## src/rtl/warning_tone_scheduler.sv

```systemverilog
// Round-robin scheduler that shares one speaker among three warning channels,
// playing a channel-specific square-wave tone per slot with silent gaps in between.
module warning_tone_scheduler #(
  parameter int unsigned SLOT_CYCLES = 1000,
  parameter int unsigned GAP_CYCLES  = 200,
  parameter int unsigned TONE_DIV0   = 50,
  parameter int unsigned TONE_DIV1   = 40,
  parameter int unsigned TONE_DIV2   = 30
) (
  input  logic       clk,
  input  logic       rst_n,
  input  logic       ena,
  input  logic [2:0] req,
  output logic [2:0] grant,
  output logic       tone_out,
  output logic       busy
);

  typedef enum logic [1:0] {S_IDLE, S_PLAY, S_GAP} state_t;

  localparam logic [23:0] SLOT_LAST = 24'(SLOT_CYCLES - 1);
  localparam logic [23:0] GAP_LAST  = 24'(GAP_CYCLES - 1);

  state_t      r_state;
  logic [23:0] r_cnt;       // slot counter in PLAY, gap counter in GAP
  logic [15:0] r_tone_cnt;
  logic [1:0]  r_ptr;
  logic [1:0]  r_ch;
  logic [2:0]  r_grant;
  logic        r_tone;

  logic [1:0]  w_first;
  logic [1:0]  w_second;
  logic [1:0]  w_win;
  logic        w_any;
  logic [15:0] w_div_last;
  logic        w_slot_end;

  // Search order is ptr+1, ptr+2, ptr (all modulo 3).
  always_comb begin
    w_first    = (r_ptr == 2'd2) ? 2'd0 : r_ptr + 2'd1;
    w_second   = (w_first == 2'd2) ? 2'd0 : w_first + 2'd1;
    w_any      = |req;
    w_win      = req[w_first] ? w_first : (req[w_second] ? w_second : r_ptr);
    w_slot_end = !req[r_ch] || (r_cnt == SLOT_LAST);
    case (r_ch)
      2'd0:    w_div_last = 16'(TONE_DIV0 - 1);
      2'd1:    w_div_last = 16'(TONE_DIV1 - 1);
      default: w_div_last = 16'(TONE_DIV2 - 1);
    endcase
  end

  // NOTE: all state below uses non-blocking assignments so every register
  // samples the pre-edge values of its neighbours, exactly like the flops.
  always_ff @(posedge clk or negedge rst_n) begin
    if (!rst_n) begin
      r_state    <= S_IDLE;
      r_cnt      <= '0;
      r_tone_cnt <= '0;
      r_ptr      <= 2'd2;
      r_ch       <= 2'd0;
      r_grant    <= '0;
      r_tone     <= 1'b0;
    end else if (!ena) begin
      r_state    <= S_IDLE;
      r_cnt      <= '0;
      r_tone_cnt <= '0;
      r_grant    <= '0;
      r_tone     <= 1'b0;
    end else begin
      case (r_state)
        S_IDLE: begin
          if (w_any) begin
            r_state    <= S_PLAY;
            r_ch       <= w_win;
            r_grant    <= 3'(3'b001 << w_win);
            r_cnt      <= '0;
            r_tone_cnt <= '0;
            r_tone     <= 1'b0;
          end
        end
        S_PLAY: begin
          if (w_slot_end) begin
            r_state    <= S_GAP;
            r_ptr      <= r_ch;
            r_grant    <= '0;
            r_tone     <= 1'b0;
            r_cnt      <= '0;
            r_tone_cnt <= '0;
          end else begin
            r_cnt <= r_cnt + 24'd1;
            if (r_tone_cnt == w_div_last) begin
              r_tone_cnt <= '0;
              r_tone     <= ~r_tone;
            end else begin
              r_tone_cnt <= r_tone_cnt + 16'd1;
            end
          end
        end
        S_GAP: begin
          if (r_cnt == GAP_LAST) begin
            r_cnt      <= '0;
            r_tone_cnt <= '0;
            if (w_any) begin
              r_state <= S_PLAY;
              r_ch    <= w_win;
              r_grant <= 3'(3'b001 << w_win);
            end else begin
              r_state <= S_IDLE;
            end
          end else begin
            r_cnt <= r_cnt + 24'd1;
          end
        end
        default: begin
          r_state <= S_IDLE;
          r_grant <= '0;
          r_tone  <= 1'b0;
        end
      endcase
    end
  end

  assign grant    = r_grant;
  assign tone_out = r_tone;
  assign busy     = (r_state != S_IDLE);

endmodule

```

## config.mk

```make
export PLATFORM = ihp-sg13g2
export DESIGN_NAME = warning_tone_scheduler
export DESIGN_NICKNAME = d
export VERILOG_FILES = /design/src/rtl/warning_tone_scheduler.sv
export SDC_FILE = /design/constraint.sdc
export NUM_CORES = 1
export LEC_CHECK = 0
export ABC_AREA = 1
export ABC_CLOCK_PERIOD_IN_PS = 2900
export BUFFER_PORTS_ARGS = -buffer_cell sg13g2_buf_1
export CORE_MARGIN = 25
export CORE_UTILIZATION = 30
export CTS_CLUSTER_DIAMETER = 40
export DETAILED_ROUTE_END_ITERATION = 8
export PLACE_DENSITY = 0.48
export SYNTH_ARGS = -nofsm -noshare
export SYNTH_HDL_FRONTEND = slang
export SYNTH_SLANG_ARGS = --single-unit
```

## constraint.sdc

```tcl
create_clock -name clk -period 2.9 [get_ports clk]
set_clock_uncertainty 0.2 [all_clocks]
set_input_delay 0.58 -clock clk [delete_from_list [all_inputs] [get_ports clk]]
set_output_delay 0.58 -clock clk [all_outputs]
set_load 0.02 [all_outputs]
```

==> results of run 1 <==
## cells in the mapped netlist
| library cell | count | area, µm² |
|---|---|---|
| nand2_1 | 57 | 414 |
| a21oi_1 | 17 | 154 |
| a221oi_1 | 2 | 29.0 |
| nand2_2 | 2 | 21.8 |
| nor3_1 | 18 | 163 |
| nand4_1 | 8 | 87.1 |
| nor2_2 | 5 | 54.4 |
| and2_1 | 5 | 45.4 |
| nand2b_1 | 4 | 36.3 |
| nor4_2 | 1 | 21.8 |
| a21o_1 | 1 | 12.7 |
| inv_1 | 50 | 272 |
| o21ai_1 | 29 | 263 |
| and3_1 | 1 | 12.7 |
| buf_1 | 3 | 21.8 |
| nor2b_1 | 1 | 9.07 |
| buf_2 | 3 | 27.2 |
| nand3_1 | 22 | 200 |
| nor2_1 | 44 | 319 |
| nor4_1 | 6 | 65.3 |
| nor3_2 | 1 | 16.3 |
| xnor2_1 | 7 | 102 |
| a22oi_1 | 3 | 32.5 |
| nand3b_1 | 3 | 38.1 |
| inv_2 | 2 | 14.5 |
| dfrbpq_1 | 50 | 2450 |
## how the worst max path moves through the flow
| stage | end | start | slack [ns] |
|---|---|---|---|
| floorplan | r_cnt[10] | ena | 1.22 |
| global placement | r_cnt[21] | req[1] | 0.64 |
| detailed placement | r_cnt[21] | req[1] | 0.62 |
| CTS | r_cnt[19] | r_cnt[13] | 0.75 |
| global route | r_cnt[21] | r_cnt[13] | 0.49 |
| finish | r_cnt[19] | r_cnt[13] | 0.80 |
## routing by layer
layer,GRT usage (%),routed length [µm],up-vias
Metal5,0,0,-
Metal1,-,-,1234
Metal4,0.0286,57,0
Metal3,6.29,3750,20
Metal2,8.99,4270,1053
## registers in the layout, indices dropped and copies added, names as in the netlist
| name | flops |
|---|---|
| r_ch | 2 |
| tone_out | 1 |
| r_state | 2 |
| r_ptr | 2 |
| grant | 3 |
| r_tone_cnt | 16 |
| r_cnt | 24 |
## report_power, final
part / internal (mW) / switching [mW]
Sequential: 1.02 / 0.0336
Combinational: 0.0750 / 0.180
Clock: 0.121 / 0.158
Total: 1.21 / 0.371
## per-stage QoR
stage | setup slack, ns | cell area (µm²) | hold slack (ns) | util [%]
2_1_floorplan | 1.22 | 4880 | 0.0651 | -
3_3_place_gp | 0.640 | 5010 | 0.0815 | 31.7
3_5_place_dp | 0.620 | 5010 | 0.0814 | 31.7
4_1_cts | 0.747 | 5170 | 0.0962 | 32.7
5_1_grt | 0.489 | 5170 | 0.110 | 32.7
6_report | 0.796 | 5170 | 0.0931 | 32.7
## worst register-to-register path: cells and delay by family, from the launching register on
family	cells	stage delay [ns]
flops	1	0.22
simple gates	9	1.16
buf+inv	3	0.42
## cells in the final DEF (no fill, tap or decap), drive strengths merged
master	instances
nor2	49
a21o	1
nand2	59
o21ai	29
and3	1
nor2b	1
nand4	8
nor4	7
nor3	19
xnor2	7
and2	5
nand2b	4
a221oi	2
nand3b	3
a21oi	17
inv	58
a22oi	3
nand3	22
dfrbpq	50
buf	33
## logic make-up after synthesis
family,Yosys count,share of synthesized area [%]
buffers and inverters,58,6.87
AO/OA/AOI/OAI,52,10.1
flip-flops,50,50.2
XOR/XNOR,7,2.08
AND/OR/NAND/NOR,178,30.8
## cell type report
type / instances / area share, %
clock buffer: 9 / 2.53
clock inverter: 6 / 0.631
inverter: 52 / 5.54
multi-input combinational: 237 / 40.5
sequential: 50 / 47.4
timing repair buffer: 24 / 3.40
==> metrics.csv, run 1 <==
stage,metric,value,unit
final_layout,fill_cells,1056,
sta,period_needed,2.10,ns
setup_path,crit_path_frequent_cell,nand3_1,
cts,root_buffer,buf_4,
setup_path,reg2regPathDepth,12,
global_route,grt-ovfl-total,0,
setup_path,worst_ep_arrival_time,2.02,ns
final_layout,drive_gt1_share,5.56,%
logic_synthesis,syn_area_per_cell,14.2,µm²
setup_path,regToRegStartpoint,r_cnt[13],
floorplanning,io_pins,11,
placement,place.gp.congestion,0.473,
drt,drt_iter0_drc,105,
global_route,grt_max_degree,9,
hold_path,holdPathEnd,r_cnt[23],
logic_synthesis,ys_types,26,
sta,period_share,72.5,%
floorplanning,die_w,178,µm
cts,hold_buffers,0,
cts,cts_made_buffers,9,
power,power,1.59,mW
logic_synthesis,synth_seq_area_share,50.2,%
sta,finalSetupViolCount,0,
sta,finalSetupTns,0,ns
drt,vias_per_cell,6.10,
cts,htreeDepth,3,
final_layout,synthToLayoutAreaGrowth,5.95,%
logic_synthesis,ys_seq_elements,50,
run,drv_cap,0,
setup_path,crit_family,simple AND/OR/NAND/NOR gates,
floorplanning,coreArea,15800,µm²
drt,vias,2307,
setup_path,cp.required,2.82,ns
global_route,antenna_found_initial,0,
power,power_per_cell_area,307,nW/µm²
cts,clk_latency,0.24,ns
hold_path,hp-start,r_cnt[23],
drt,drtAntennaViolNets,0,
drt,firstDrtPassIters,4,
power,p_leak,679,nW
setup_path,cp_max_fo,8,
drt,wl_per_cell,21.4,µm
sta,final-max-slew-violation-count,0,
floorplanning,tap_cells,0,
drt,routed_wl,8080,µm
final_layout,final_cell_count_no_fill,378,
sta,tightest_slew,0.273,ns
global_route,grt_use_total,3.76,%
sta,finalHoldViolations,0,
global_route,grt_pass1_vias,2405,
placement,dp_hpwl,6270,µm
logic_synthesis,yosys_warnings,1,
run_status,status,"complete, no violations",
setup_path,worst-path-stages,12,
setup_path,cp_num_buf_inv,3,
setup_path,crit_chain,nor4_1 > nand2_1 > nor4_1 > nand3_1 > nand3_1 > nand2_2 > buf_1 > nor2_2 > buf_1 > inv_1 > nand3_1 > nand2_1,
sta,rsz0062_at_grt,false,
hold_path,holdPathStages,2,
setup_path,endpoint_kind,register,
floorplanning,die_y,178,µm
cts,cts_resized,0,
logic_synthesis,synth_fp_nets,351,
floorplanning,initial_core_util,30.9,%
cts,clk_pin_slew,0.05,ns
floorplanning,fp-row-count,33,
setup_path,critPathMaxStageDelay,0.22,ns
hold_path,hold_path_class,reg2reg,
drt,drc,0,
sta,drv_fanout,0,
setup_path,slowest_stage,dfrbpq_1,
cts,clock_path_buffers,2,
logic_synthesis,synthCells,345,
final_layout,diodes,0,
cts,cts.sinks,50,
power,vdd_drop_max,0.00415,V
sta,slew_headroom,89.1,%
final_layout,fin_nets,380,
setup_path,start_kind,register,
placement,portBuffers,10,
setup_path,path_class,reg2reg,
final_layout,multiInputGateArea,2100,µm²
logic_synthesis,syn-cell-area,4880,µm²
final_layout,seq_area,2450,µm²
global_route,grt_pass1_wl,13800,µm
sta,max_freq,475,MHz
setup_path,reg2reg_setup_slack,0.80,ns
cts,cts_tree,done,
setup_path,rr_endpoint,r_cnt[19],
floorplanning,die-area,31500,µm²
placement,dpl.cell_count,363,
cts,cts_setup_buffers,0,
Power figures use the tool's default switching activity.
==> run 2, diff against run 1 <==
ABC_CLOCK_PERIOD_IN_PS = 1790   (was 2900)
PLACE_DENSITY = 0.5   (was 0.48)
clock period = 1.79 ns   (was 2.9 ns; I/O delays follow)
==> metrics.csv, run 2 (synthesis gave the netlist of run 1 again) <==
stage,metric,value,unit,change
power,p_clk_share,17.4,%,-0.2 points
setup_path,start_kind,register,,
run,drv_cap,0,,unchanged
setup_path,cp_max_fo,7,,-1
final_layout,final_cell_area,5590,µm²,+8.0%
final_layout,fill_cells,1073,,+1.6%
global_route,antenna_found_initial,0,,unchanged
sta,finalHoldViolations,0,,unchanged
drt,drtAntennaViolNets,0,,unchanged
power,p_switching,627,µW,+69%
final_layout,final_util,35.3,%,+2.6 points
floorplanning,coreArea,15800,µm²,unchanged
sta,final-max-slew-violation-count,0,,unchanged
sta,tightest_slew,0.257,ns,-0.0155 ns
floorplanning,fp-row-count,33,,unchanged
sta,period_needed,1.69,ns,-0.416 ns
global_route,grt_use_total,3.96,%,+0.20 points
final_layout,drive_gt1_share,10.1,%,+4.5 points
drt,drt_iter0_drc,109,,+3.8%
setup_path,cp.required,1.71,ns,-1.11 ns
power,p_sw_share,23.7,%,+0.28 points
placement,portBuffers,10,,unchanged
hold_path,hp-start,r_cnt[23],,
global_route,grt_pass1_wl,14300,µm,+3.6%
drt,vias,2408,,+4.4%
sta,slew_headroom,89.7,%,+0.62 points
setup_path,worst_ep_arrival_time,1.61,ns,-0.41 ns
sta,drv_fanout,0,,unchanged
drt,vias_per_cell,5.79,,-5.2%
drt,routed_wl,8600,µm,+6.5%
floorplanning,die_w,178,µm,unchanged
final_layout,largest_register,r_cnt,,
drt,wl_per_cell,20.7,µm,-3.2%
power,intPower,2.02,mW,+66%
placement,dp_hpwl,6640,µm,+5.7%
sta,finalSetupTns,0,ns,unchanged
setup_path,endpoint_kind,register,,
floorplanning,initial_core_util,30.9,%,unchanged
floorplanning,die_y,178,µm,unchanged
cts,hold_buffers,0,,unchanged
final_layout,largest_register_ffs,24,,unchanged
floorplanning,tap_cells,0,,unchanged
drt,drc,0,,unchanged
power,power_per_cell_area,474,nW/µm²,+54%
final_layout,final_cell_mix,"nand2_1, inv_1, buf_1",,
sta,finalSetupViolCount,0,,unchanged
drt,firstDrtPassIters,4,,unchanged
power,comb_power_share,18.2,%,+2.1 points
cts,cts_made_buffers,9,,unchanged
floorplanning,die-area,31500,µm²,unchanged
final_layout,layout_commonest_cell,nand2_1,,
power,p_leak,650,nW,-4.2%
global_route,grt_max_degree,9,,unchanged
cts,clock_path_buffers,2,,unchanged
power,seq_power_share,64.4,%,-1.9 points
sta,period_share,94.3,%,+22 points
cts,clk_latency,0.24,ns,about the same
cts,root_buffer,buf_4,,
global_route,grt_pass1_vias,2442,,+1.5%
sta,timing.hold.ws,0.0951,ns,+0.00202 ns
cts,cts_tree,done,,
global_route,grt-ovfl-total,0,,unchanged
power,vdd_drop_max,0.00619,V,+49%
run_status,status,"complete, no violations",,
placement,place.gp.congestion,0.471,,-0.34%
cts,cts.sinks,50,,unchanged
cts,htreeDepth,3,,unchanged
cts,clk_pin_slew,0.05,ns,about the same
floorplanning,io_pins,11,,unchanged
placement,place_area,5240,µm²,+4.5%
setup_path,regToRegStartpoint,r_cnt[14],,
final_layout,synthToLayoutAreaGrowth,14.4,%,
final_layout,fin_nets,418,,+10%
setup_path,path_class,reg2reg,,
setup_path,worstSetupStartpoint,r_cnt[14],,
hold_path,hold_path_class,reg2reg,,
final_layout,diodes,0,,unchanged
sta,max_freq,592,MHz,+25%
[run 2: cell count changes in the layout (fill, tap and decap cells not counted), moves of 3 or more]
cell,previous run,this run
buf_1,23,51
nor4_1,6,3
buf_2,1,6
nor4_2,1,4
buf_8,0,3
[run 2: what timing repair did]
| item | CTS | global route |
|---|---|---|
| pin swaps | 0 | 7 |
| gates resized for setup | 1 | 13 |
| setup endpoints to repair | 6 | 43 |
| setup buffers | 0 | 10 |
| hold endpoints to repair | 0 | 0 |
[run 2: per-stage QoR]
step                total power, mW  worst slack [ns]  instances
finish                         2.65             0.102        416
global route                   2.80           -0.0209        416
CTS                            2.63            0.0331        406
detailed placement             2.17           -0.0496        391
global placement               2.17           0.00716        391
floorplan                      2.01             0.260        345
[run 2: critical path: stages, from the launching register on]
cell and delay (ns):
dfrbpq_1 0.22, nor4_2 0.14, nand2_1 0.08, nor4_2 0.19, nand4_1 0.20, nand2_1 0.10
nand2_2 0.07, buf_8 0.10, buf_1 0.07, nor2_1 0.07, xnor2_1 0.10, nor2_1 0.04
[run 2: final timing paths]
check	slack (ns)	end	cells after the start
max	0.10	r_tone_cnt[6]	11
min	0.1	r_cnt[23]	2
max reg2reg	0.10	r_tone_cnt[6]	11
min reg2reg	0.1	r_cnt[23]	2
max in group asynchronous	0.83	grant[1]	2
min in group asynchronous	0.24	r_cnt[15]	1
[run 2: cell type report]
class                           instances  area (µm²)  share of cell area (%)
Inverter                               52         292                    5.23
Multi-Input combinational cell        237        2150                    38.6
Clock buffer                            9         131                    2.34
Clock inverter                          6        32.7                   0.585
Sequential cell                        50        2450                    43.9
Timing Repair Buffer                   62         524                    9.39
[run 2: layer usage]
metal / global-route usage, % / vias to the layer above / wire, µm
Metal1: - / 1314 / -
Metal2: 9.55 / 1071 / 4620
Metal3: 6.60 / 23 / 3880
Metal4: 0 / 0 / 96
Metal5: 0 / - / 0
[run 2: power by group through the flow]
stage                     sequential (mW)  clock, mW  combinational, mW
after floorplan                      1.72          0              0.287
after global placement               1.73          0              0.446
after detailed placement             1.73          0              0.447
after CTS                            1.71      0.474              0.450
after global routing                 1.72      0.522              0.558
final                                1.71      0.460              0.482
==> run 3, diff against run 2 <==
--- a/config.mk
+++ b/config.mk
@@ -7,3 +7,2 @@
 export LEC_CHECK = 0
-export ABC_AREA = 1
 export ABC_CLOCK_PERIOD_IN_PS = 1790
@@ -14,3 +13,3 @@
 export DETAILED_ROUTE_END_ITERATION = 8
-export PLACE_DENSITY = 0.5
+export PLACE_DENSITY = 0.53
 export SYNTH_ARGS = -nofsm -noshare
==> constraint.sdc (replaced) <==
create_clock -name clk -period 1.79 [get_ports clk]
set_clock_uncertainty 0.2 [all_clocks]
set_input_delay 0 -clock clk [delete_from_list [all_inputs] [get_ports clk]]
set_output_delay 0 -clock clk [all_outputs]
set_load 0.02 [all_outputs]
==> metrics.csv, run 3 <==
stage,metric,value,unit,change
logic_synthesis,yosysMostFrequentCell,dfrbpq_1,,
setup_path,cp_max_fo,8,,+1
cts,cts_tree,done,,
logic_synthesis,synth_flop_cell,dfrbpq_1,,
sta,rsz0062_at_grt,true,,
hold_path,hp-start,req[0],,
cts,htreeDepth,3,,unchanged
placement,portBuffers,10,,unchanged
final_layout,drive_gt1_share,5.35,%,-4.7 points
logic_synthesis,syn-cell-area,5140,µm²,+5.3%
drt,drt_iter0_drc,118,,+8.3%
floorplanning,io_pins,11,,unchanged
sta,period_needed,1.66,ns,-0.0249 ns
drt,vias,2356,,-2.2%
hold_path,holdPathStages,4,,+2
cts,cts_made_buffers,9,,unchanged
power,power_per_cell_area,477,nW/µm²,+0.59%
final_layout,largest_register,r_cnt,,
floorplanning,fp-row-count,34,,+3.0%
setup_path,regToRegStartpoint,r_cnt[22],,
hold_path,hold_path_class,in2reg,,
logic_synthesis,synth_top_area_share,47.7,%,-2.5 points
sta,final-max-slew-violation-count,0,,unchanged
global_route,grt_pass1_wl,14900,µm,+3.9%
floorplanning,initial_core_util,30.7,%,-0.14 points
logic_synthesis,synth-simple-area-share,30.0,%,-0.80 points
cts,clk_latency,0.24,ns,about the same
global_route,grt_max_degree,9,,unchanged
drt,routed_wl,9010,µm,+4.7%
logic_synthesis,synth.largest_area_cell,dfrbpq_1,,
final_layout,final_cell_area,5610,µm²,+0.45%
logic_synthesis,synth_seq_area_share,47.7,%,-2.5 points
logic_synthesis,synth_xor_area_share,5.08,%,+3.0 points
logic_synthesis,yosys-top-cells-area,"dfrbpq_1, nand2_1, xor2_1, nand3_1, nor2_1",,
drt,firstDrtPassIters,4,,unchanged
logic_synthesis,post_synth_mux_area_share,3.53,%,+3.5 points
floorplanning,tap_cells,0,,unchanged
setup_path,worst_ep_arrival_time,1.59,ns,-0.02 ns
placement,place.gp.congestion,0.453,,-3.9%
run_status,status,"complete, no violations",,
setup_path,reg2regPathDepth,8,,-3
floorplanning,die_y,181,µm,+1.9%
final_layout,synthToLayoutAreaGrowth,9.18,%,
placement,dp_hpwl,6720,µm,+1.2%
logic_synthesis,ys_types,27,,+3.8%
setup_path,rr_endpoint,r_tone_cnt[7],,
power,vdd_drop_max,0.00726,V,+17%
logic_synthesis,synthCells,324,,-6.1%
logic_synthesis,yosys_warnings,1,,unchanged
final_layout,largest_register_ffs,24,,unchanged
sta,max_freq,601,MHz,+1.5%
sta,finalHoldViolations,0,,unchanged
cts,cts_setup_buffers,0,,unchanged
global_route,antenna_found_initial,0,,unchanged
final_layout,diodes,0,,unchanged
setup_path,reg2reg_setup_slack,0.13,ns,+0.02 ns
drt,drtAntennaViolNets,0,,unchanged
final_layout,final_cell_mix,"dfrbpq_1, buf_1, nand2_1",,
cts,root_buffer,buf_4,,
global_route,grt-ovfl-total,0,,unchanged
logic_synthesis,synth_fp_nets,330,,-6.0%
floorplanning,coreArea,16700,µm²,+5.8%
logic_synthesis,ys_seq_elements,50,,unchanged
final_layout,fin_nets,376,,-10%
floorplanning,die_w,181,µm,+1.9%
global_route,grt_pass1_vias,2495,,+2.2%
power,p_leak,707,nW,+8.8%
logic_synthesis,synth_compound_area_share,10.3,%,+0.20 points
logic_synthesis,synth_comb_area_leader,simple AND/OR/NAND/NOR gates,,
setup_path,start_kind,register,,
floorplanning,die-area,32700,µm²,+3.8%
sta,tightest_slew,0.332,ns,+0.0749 ns
sta,slew_headroom,86.7,%,-3.0 points
sta,finalSetupTns,0,ns,unchanged
setup_path,endpoint_kind,register,,
run,drv_cap,0,,unchanged
sta,fin_ws,0.127,ns,+0.0249 ns
hold_path,holdPathEnd,r_ch[0],,
drt,wl_per_cell,24.1,µm,+17%
sta,drv_fanout,0,,unchanged
logic_synthesis,syn_area_per_cell,15.9,µm²,+12%
placement,place_area,5360,µm²,+2.4%
setup_path,path_class,reg2reg,,
placement,dpl_worst_slack,0.0854,ns,+0.135 ns
drt,vias_per_cell,6.30,,+8.8%
cts,clock_path_buffers,2,,unchanged
sta,period_share,92.9,%,-1.4 points
setup_path,cp.required,1.72,ns,about the same
logic_synthesis,synth_common_cells,"dfrbpq_1, nand2_1, nor2_1",,
cts,cts.sinks,50,,unchanged
sta,finalSetupViolCount,0,,unchanged
drt,drc,0,,unchanged
cts,clk_pin_slew,0.05,ns,about the same
final_layout,layout_commonest_cell,dfrbpq_1,,
global_route,grt_use_total,3.87,%,-0.090 points
## run 3: what timing repair did
item / in CTS / in global routing
endpoints found under the hold margin: 9 / 0
hold buffers: 5 / 0
endpoints found under the setup margin: 0 / 7
gates resized for setup: 0 / 1
## run 3: cell type report
class	instances	area (µm²)
timing repair buffer	45	401
inverter	15	81.6
sequential	50	2450
clock inverter	6	32.7
multi-input combinational	249	2520
clock buffer	9	131
fill	1123	11100
## run 3: through the flow
stage / hold slack [ns] / std cells / utilization [%] / total power [mW]
5_1_grt: 0.0555 / 374 / 33.6 / 2.81
4_1_cts: 0.0181 / 374 / 33.5 / 2.70
6_report: 0.0287 / 374 / 33.6 / 2.68
3_3_place_gp: 0.0505 / 354 / 32.1 / 2.23
3_5_place_dp: 0.0505 / 354 / 32.1 / 2.23
2_1_floorplan: -0.103 / 324 / - / 2.07
## run 3: layer usage
layer   routed length [µm]  global-route usage [%]  vias up
Metal4                 135                       0        0
Metal5                   0                       0        -
Metal2                4710                    9.44     1060
Metal1                   -                       -     1272
Metal3                4160                    6.37       24
## run 3: cell families after synthesis
kind of cell,Yosys count
DFF,50
and+or+nand+nor,167
muxes,10
buffers and inverters,25
xor gates and xnor gates,18
AOI/OAI and AO/OA,54
## run 3: where the power goes
| part | switching [mW] | internal, mW | total [mW] |
|---|---|---|---|
| Sequential | 0.0766 | 1.65 | 1.73 |
| Clock | 0.252 | 0.195 | 0.448 |
| Combinational | 0.284 | 0.213 | 0.497 |
## run 3: worst max-delay path: stages (launching register included)
cell	delay [ns]
dfrbpq_1	0.23
nor4_2	0.16
nand3_1	0.17
o21ai_1	0.24
or2_1	0.14
buf_2	0.12
buf_8	0.10
o21ai_1	0.07
mux2_1	0.12
## run 3: worst max-delay path by stage
stage,end,startpoint,slack (ns)
floorplan,r_tone_cnt[14],r_tone_cnt[2],0.31
global placement,r_tone_cnt[2],r_ch[0],0.12
detailed placement,r_tone_cnt[2],r_ch[0],0.09
CTS,r_tone_cnt[2],r_ch[0],0.04
global route,r_cnt[21],r_ch[0],-0.02
finish,r_tone_cnt[7],r_cnt[22],0.13
